File: src/rtl/issue_scoreboard.sv
// Single-entry issue stage guarded by a 32-register busy scoreboard.
// Stalls decode on RAW/WAW hazards; writebacks release registers in the same cycle.
module issue_scoreboard #(
  parameter int NUM_WB = 2,
  parameter int CNT_W  = 16
) (
  input  logic                clk,
  input  logic                reset,
  input  logic                dec_valid,
  output logic                dec_ready,
  input  logic [4:0]          dec_rs1,
  input  logic [4:0]          dec_rs2,
  input  logic [4:0]          dec_rd,
  input  logic [31:0]         dec_imm,
  input  logic                dec_use_rs1,
  input  logic                dec_use_rs2,
  input  logic                dec_wr_rd,
  output logic                iss_valid,
  input  logic                iss_ready,
  output logic [4:0]          iss_rs1,
  output logic [4:0]          iss_rs2,
  output logic [4:0]          iss_rd,
  output logic [31:0]         iss_imm,
  output logic                iss_wr_rd,
  input  logic [NUM_WB-1:0]   wb_valid,
  input  logic [5*NUM_WB-1:0] wb_rd,
  input  logic                flush,
  output logic [31:0]         busy_regs,
  output logic [CNT_W-1:0]    stall_count
);

  logic [31:0] wb_clr;
  logic [31:0] busy_eff;
  logic [31:0] busy_next;
  logic        hazard;
  logic        accept;

  // NOTE: every always_comb output gets a default first so no path leaves it unassigned (no latch).
  always_comb begin
    wb_clr = '0;
    for (int k = 0; k < NUM_WB; k++) begin
      if (wb_valid[k] && (wb_rd[5*k +: 5] != 5'd0))
        wb_clr[wb_rd[5*k +: 5]] = 1'b1;
    end
  end

  assign busy_eff = busy_regs & ~wb_clr;

  always_comb begin
    hazard = 1'b0;
    if (dec_use_rs1 && (dec_rs1 != 5'd0) && busy_eff[dec_rs1]) hazard = 1'b1;
    if (dec_use_rs2 && (dec_rs2 != 5'd0) && busy_eff[dec_rs2]) hazard = 1'b1;
    // WAW check keeps at most one outstanding writer per register.
    if (dec_wr_rd && (dec_rd != 5'd0) && busy_eff[dec_rd])     hazard = 1'b1;
  end

  assign dec_ready = !flush && !hazard && (!iss_valid || iss_ready);
  assign accept    = dec_valid && dec_ready;

  // Release first, then squash the flushed entry's claim, then the new claim wins.
  always_comb begin
    busy_next = busy_eff;
    if (flush && iss_valid && iss_wr_rd && (iss_rd != 5'd0))
      busy_next[iss_rd] = 1'b0;
    if (accept && dec_wr_rd && (dec_rd != 5'd0))
      busy_next[dec_rd] = 1'b1;
    busy_next[0] = 1'b0;
  end

  // NOTE: sequential state uses non-blocking assignments so all registers update from pre-edge values.
  always_ff @(posedge clk or posedge reset) begin
    if (reset) begin
      busy_regs <= '0;
    end else begin
      busy_regs <= busy_next;
    end
  end

  always_ff @(posedge clk or posedge reset) begin
    if (reset) begin
      iss_valid <= 1'b0;
      iss_rs1   <= '0;
      iss_rs2   <= '0;
      iss_rd    <= '0;
      iss_imm   <= '0;
      iss_wr_rd <= 1'b0;
    end else if (flush) begin
      iss_valid <= 1'b0;
    end else if (accept) begin
      iss_valid <= 1'b1;
      iss_rs1   <= dec_rs1;
      iss_rs2   <= dec_rs2;
      iss_rd    <= dec_rd;
      iss_imm   <= dec_imm;
      iss_wr_rd <= dec_wr_rd;
    end else if (iss_ready) begin
      iss_valid <= 1'b0;
    end
  end

  always_ff @(posedge clk or posedge reset) begin
    if (reset) begin
      stall_count <= '0;
    end else if (dec_valid && hazard && !flush && (stall_count != {CNT_W{1'b1}})) begin
      stall_count <= stall_count + {{(CNT_W-1){1'b0}}, 1'b1};
    end
  end

endmodule

File: config.mk
export PLATFORM = ihp-sg13g2
export DESIGN_NAME = issue_scoreboard
export DESIGN_NICKNAME = d
export VERILOG_FILES = /design/src/rtl/issue_scoreboard.sv
export SDC_FILE = /design/constraint.sdc
export NUM_CORES = 1
export LEC_CHECK = 0
export ABC_AREA = 1
export BUFFER_PORTS_ARGS = -buffer_cell sg13g2_buf_2
export CAP_MARGIN = 5
export CORE_UTILIZATION = 60
export CTS_CLUSTER_SIZE = 7
export DETAILED_ROUTE_END_ITERATION = 16
export PLACE_DENSITY = 0.95
export SYNTH_ARGS = -nofsm -noshare
export SYNTH_HDL_FRONTEND = slang
export SYNTH_SLANG_ARGS = --single-unit
export TNS_END_PERCENT = 30
File: constraint.sdc
create_clock -name clk -period 5.45 [get_ports clk]
set_input_delay 0.8175 -clock clk [delete_from_list [all_inputs] [get_ports clk]]
set_output_delay 0.8175 -clock clk [all_outputs]
set_load 0.01 [all_outputs]
# Yosys cells after proc, flatten, opt, wreduce, memory -nomap -nowiden
# Cells that the tools add are included.
[totals]
input_bits = 67
latchBits = 0
reg_bits = 96
mem_bits_rw = 0
romBits = 0
mem_count = 0
word_cells = 86
output_inout_bits = 98
[classes]
n_eq_ne = 1
mux = 24
n_bitwise = 7
n_addsub = 1
reduce_logical = 35
n_div = 0
order_cmp = 10
shift = 0
n_mul = 0
[ops]
columns = ["op", "count"]
rows = [
  ["32-bit 2-to-1 mux", 4],
  ["32-bit bitwise AND", 2],
  ["32-bit inverter", 2],
  ["32-bit bitwise OR", 2],
  ["5-bit by 6-bit < comparator with 1-bit output (second input constant)", 6],
  ["5-bit nonzero test", 6],
  ["1-bit logical AND", 23],
  ["1-bit demux with 5-bit select", 4],
  ["5-bit by 1-bit >= comparator with 1-bit output (second input constant)", 4],
  ["16-bit by 1-bit adder with 16-bit output (second input constant)", 1],
  ["16-bit inequality test (second input constant)", 1],
  ["1-bit binary-select mux with 5-bit select", 3],
  ["1-bit 2-to-1 mux", 13],
  ["1-bit zero test", 3],
  ["3-bit nonzero test", 1],
  ["2-bit AND reduction", 1],
  ["1-bit logical OR", 1],
  ["1-bit inverter", 1],
]

# Longest topological paths before layout
[logic_depth]
ltp_word = 22
ltp_mapped = 22
ltp_nobuf = 19

# Worst setup path before layout
# OpenSTA, ideal clock, no wires.
[synth_path]
path_type = "input port to output port"
startpoint = "in wb_rd[0]"
endpoint = "out dec_ready"
required_time_ns = 4.633
path_buffers = 2
setup_slack_ns = 2.644
cell_stages = 18
arrival_ns = 1.988
path_cell_list = "buf_8 inv_2 nor2_2 inv_2 nor2_2 nand2_1 nand2_1 inv_1 nand2_1 nand2_1 nor2_1 nand2_1 nor3_1 nand2_1 nand2_2 nand2_1 nor3_2 buf_2"
[synth_via]
elab_chain_cells = 18
word_cells_on_any_way = 27
cone_classes = "order compare: 2; mux: 13; bitwise: 3; reduce/logical: 9"
[synth_rtl]
columns = ["item", "line", "source"]
rows = [
  ["start, declared", "26", "input logic [5*NUM_WB-1:0] wb_rd,"],
  ["5-bit by 6-bit < comparator with 1-bit output (implied by the code) or 5-bit by 1-bit >= comparator with 1-bit output (tied branches)", "43", "wb_clr[wb_rd[5*k +: 5]] = 1'b1;"],
  ["1-bit logical AND (implied by the code)", "43", ""],
  ["1-bit 2-to-1 mux (implied by the code)", "43", ""],
  ["1-bit demux with 5-bit select", "43", ""],
  ["32-bit 2-to-1 mux (*)", "42", "if (wb_valid[k] && (wb_rd[5*k +: 5] != 5'd0))"],
  ["32-bit bitwise OR (no source line)", "-", ""],
  ["32-bit 2-to-1 mux (*)", "42", ""],
  ["32-bit inverter (*)", "47", "assign busy_eff = busy_regs & ~wb_clr;"],
  ["32-bit bitwise AND (*)", "47", ""],
  ["1-bit binary-select mux with 5-bit select", "51", "if (dec_use_rs1 && (dec_rs1 != 5'd0) && busy_eff[dec_rs1]) hazard = 1'b1;"],
  ["1-bit 2-to-1 mux (implied by the code)", "51", ""],
  ["1-bit logical AND", "51", ""],
  ["1-bit 2-to-1 mux", "51", ""],
  ["1-bit 2-to-1 mux", "52", "if (dec_use_rs2 && (dec_rs2 != 5'd0) && busy_eff[dec_rs2]) hazard = 1'b1;"],
  ["1-bit 2-to-1 mux (*)", "54", "if (dec_wr_rd && (dec_rd != 5'd0) && busy_eff[dec_rd]) hazard = 1'b1;"],
  ["1-bit zero test (*)", "57", "assign dec_ready = !flush && !hazard && (!iss_valid || iss_ready);"],
  ["1-bit logical AND (*) (2 in a row)", "57", ""],
  ["end, declared", "10", "output logic dec_ready,"],
]
# Mark *: on every way between the ends. The rest lies on a longest branch, timed or not. The select of a mux whose other input is x is not followed.

# Worst setup path after layout
[layout_path]
startpoint = "in wb_rd[3]"
endpoint = "out dec_ready"
# Same word-level chain as after synthesis.

==> impl_metrics.yaml <==
power_and_ir_drop:
  p_per_area_nw_per_um2: 160.6
  p_comb_frac: 0.230
  ir_worst_vdd_uv: 8095
  seq_power_share: 0.581
  switchingPower_w: 0.0005401
  clockPowerShare: 0.189
  swShare: 0.2574
  p_int_w: 0.001558
  p_leak_nw: 387.6
finish:
  layout.cells.non_filler: 1089
  drive_above_1_share: 0.1910
  nNetsFinal: 1158
  final_cell_mix: "nand2_1, buf_2, inv_1"
  nFillCells: 863
  syn_to_final_growth_pct: 15.76
  diodes: 0
  final_common_cell: "nand2_1"
timing:
  fin_crit_sh: 0.6216
  max_slew_margin: 0.8656
  tns_ns: 0
  report.final.slew_viol_count: 0
  fin_skew_ns: 0.003806
  setup_slack_ns: 2.062
  fin_crit_ns: 3.388
  drv_fanout: 1
  finalHoldViolCount: 0
  rsz0062_at_grt: "false"
  fmax_ghz: 0.2952
  worstMarginPinSlew_ns: 0.3371
  setup_viol: 0
synthesis:
  ys_seq_elements: 96
  synth.distinct_cells: 26
  synthFlopType: "dfrbpq_1"
  syn-instance-count: 896
  syn_area_sq_um: 11290
  synth_nets: 963
  synth.avg_cell_area_sq_um: 12.60
  synth_warnings: 1
  ys_seq_area_frac: 0.4167
global_route:
  grt_max_degree: 17
  gr-usage-all-layers: 0.1276
  grt-ovfl-total: 0
  grt_pass1_vias: 6349
  grt_antenna_before_repair: 0
  grt_first_pass_wirelength_um: 42780
routing:
  dr.first_iter.drc_count: 724
  detail-route-antenna-nets: 0
  viasPerCell: 6.245
  drc: 0
  vias: 6801
  drt-pass1-iter-count: 5
  wl_um: 28710
  wl_per_cell_um: 26.36
floorplanning:
  io_pins: 165
  start_util: 0.6236
  die_h_um: 172.1
  floorplan.die_area_sq_um: 29630
  coreArea_sq_um: 18100
  num_rows: 35
  die_w_um: 172.1
  tap_cells: 0
setup_path:
  crit_fanout: 7
  arrival_ns: 2.57
  endpoint_kind: "output port"
  startpoint_type: "primary input"
  crit_type: "in -> out"
  cp.required_ns: 4.63
clocking:
  clock-root-buffer: "buf_4"
  htreeDepth: 4
  cts_made_buffers: 17
  clk_pin_slew_worst_paths_ns: 0.03
  cts_setup_buffers: 0
  ctsHoldBuffers: 0
  tritoncts_num_sinks: 96
  cts_tree: "done"
  clk_latency_ns: 0.33
  cts_buffer_depth: 2
  ctsResizeCount: 0
run_status:
  outcome: "complete, but fails checks"
  violations: "max-fanout violations"
placed_design:
  gp_congestion: 0.5549
  io_buffer_count: 163
  dpl.cell_count: 1072
  place_ws_ns: 1.993
  place_hpwl_um: 23580
job:
  cap_violations: 0
hold_path:
  worstHoldPathType: "reg -> reg"
[Yosys cell counts (3+ instances only)]
master | number | area (sq um)
a21o_1 | 3 | 38.10
buf_4 | 6 | 87.09
nand4_1 | 38 | 413.7
nor2_1 | 92 | 667.7
nor2b_1 | 12 | 108.9
buf_2 | 7 | 63.50
nand2_1 | 230 | 1669
nand2b_1 | 3 | 27.22
a22oi_1 | 5 | 54.24
nand3b_1 | 3 | 38.10
buf_1 | 18 | 130.6
nor3_1 | 22 | 199.6
o21ai_1 | 85 | 771.1
nor3_2 | 12 | 196.0
buf_8 | 8 | 188.7
a21oi_1 | 31 | 281.2
inv_2 | 4 | 29.03
dfrbpq_1 | 96 | 4703
inv_1 | 130 | 707.6
nand2_2 | 3 | 32.66
nand3_1 | 65 | 589.7
nor2_2 | 8 | 87.09
xnor2_1 | 12 | 174.2
[worst paths after layout]
check	slack, ns	start	depth (start not counted)	to
max	2.06	wb_rd[3]	16	dec_ready
max in group asynchronous	3.94	reset	5	iss_imm[17]$_DFFE_PP0P_
min	0.29	iss_imm[17]$_DFFE_PP0P_	2	iss_imm[17]$_DFFE_PP0P_
min reg2reg	0.29	iss_imm[17]$_DFFE_PP0P_	2	iss_imm[17]$_DFFE_PP0P_
max reg2reg	3.08	busy_regs[2]$_DFF_PP0_	20	iss_imm[24]$_DFFE_PP0P_
min in group asynchronous	0.73	reset	2	stall_count[10]$_DFFE_PP0P_
[critical path, stage by stage]
cell and delay (ns):
buf_2 0.06, buf_1 0.13, nor3_1 0.31, a21oi_1 0.14
nand2_1 0.07, inv_1 0.09, nand2_1 0.06, nand2_1 0.06
nor3_1 0.09, nand3_1 0.13, nor2_1 0.08, nand2_1 0.08
nand2_2 0.04, nand2_1 0.07, nor3_2 0.18, buf_2 0.16
[layout make-up]
| type | instances | area (sq um) | area share |
|---|---|---|---|
| sequential | 96 | 4703 | 0.3600 |
| tie | 1 | 7.258 | 0.0005556 |
| inverter | 135 | 747.5 | 0.05722 |
| multi-input combinational | 625 | 5358 | 0.4101 |
| timing repair buffer | 215 | 1856 | 0.1421 |
| clock buffer | 17 | 391.9 | 0.03000 |
[flip-flops by register name, indices dropped and copies added (netlist names)]
signal and cells:
busy_regs 31, iss_imm 32, iss_rd 5, iss_rs1 5, iss_rs2 5, iss_valid 1, iss_wr_rd 1, stall_count 16
[kinds of logic (layout without fill, tap and decap cells)]
| kind of cell | count (synthesis) | in the layout | share of synthesized area |
|---|---|---|---|
| simple gates | 489 | 489 | 0.3579 |
| compound gates | 124 | 124 | 0.1014 |
| xor+xnor | 12 | 12 | 0.01543 |
| flops | 96 | 96 | 0.4167 |
| buf+inv | 174 | 367 | 0.1079 |
| other cells | 1 | 1 | 0.0006431 |
[power by group through the flow]
| stage | clock network (W) | logic (W) | registers (W) |
|---|---|---|---|
| 2_1_floorplan | 0 | 0.000225 | 0.00125 |
| 3_3_place_gp | 0 | 0.000465 | 0.00122 |
| 3_5_place_dp | 0 | 0.000476 | 0.00123 |
| 4_1_cts | 0.000401 | 0.000477 | 0.00122 |
| 5_1_grt | 0.000426 | 0.000523 | 0.00123 |
| 6_report | 0.000397 | 0.000483 | 0.00122 |
[stage by stage]
stage            util  hold WS (ns)  total power (W)  instance area (sq um)
2_1_floorplan       -        0.2920         0.001475                  11290
3_3_place_gp   0.7002        0.2762         0.001689                  12670
3_5_place_dp   0.7002        0.2800         0.001704                  12670
4_1_cts        0.7218        0.2904         0.002098                  13060
5_1_grt        0.7218        0.3026         0.002183                  13060
6_report       0.7218        0.2898         0.002099                  13060
[per-layer routing]
layer | wire length, um | vias up | GRT usage
Metal5 | 406 | - | 0.001339
Metal4 | 2686 | 48 | 0.007822
Metal3 | 12280 | 446 | 0.1987
Metal2 | 13330 | 2994 | 0.3155
Metal1 | - | 3313 | -
Note: power is estimated with default switching activity, not from simulation.
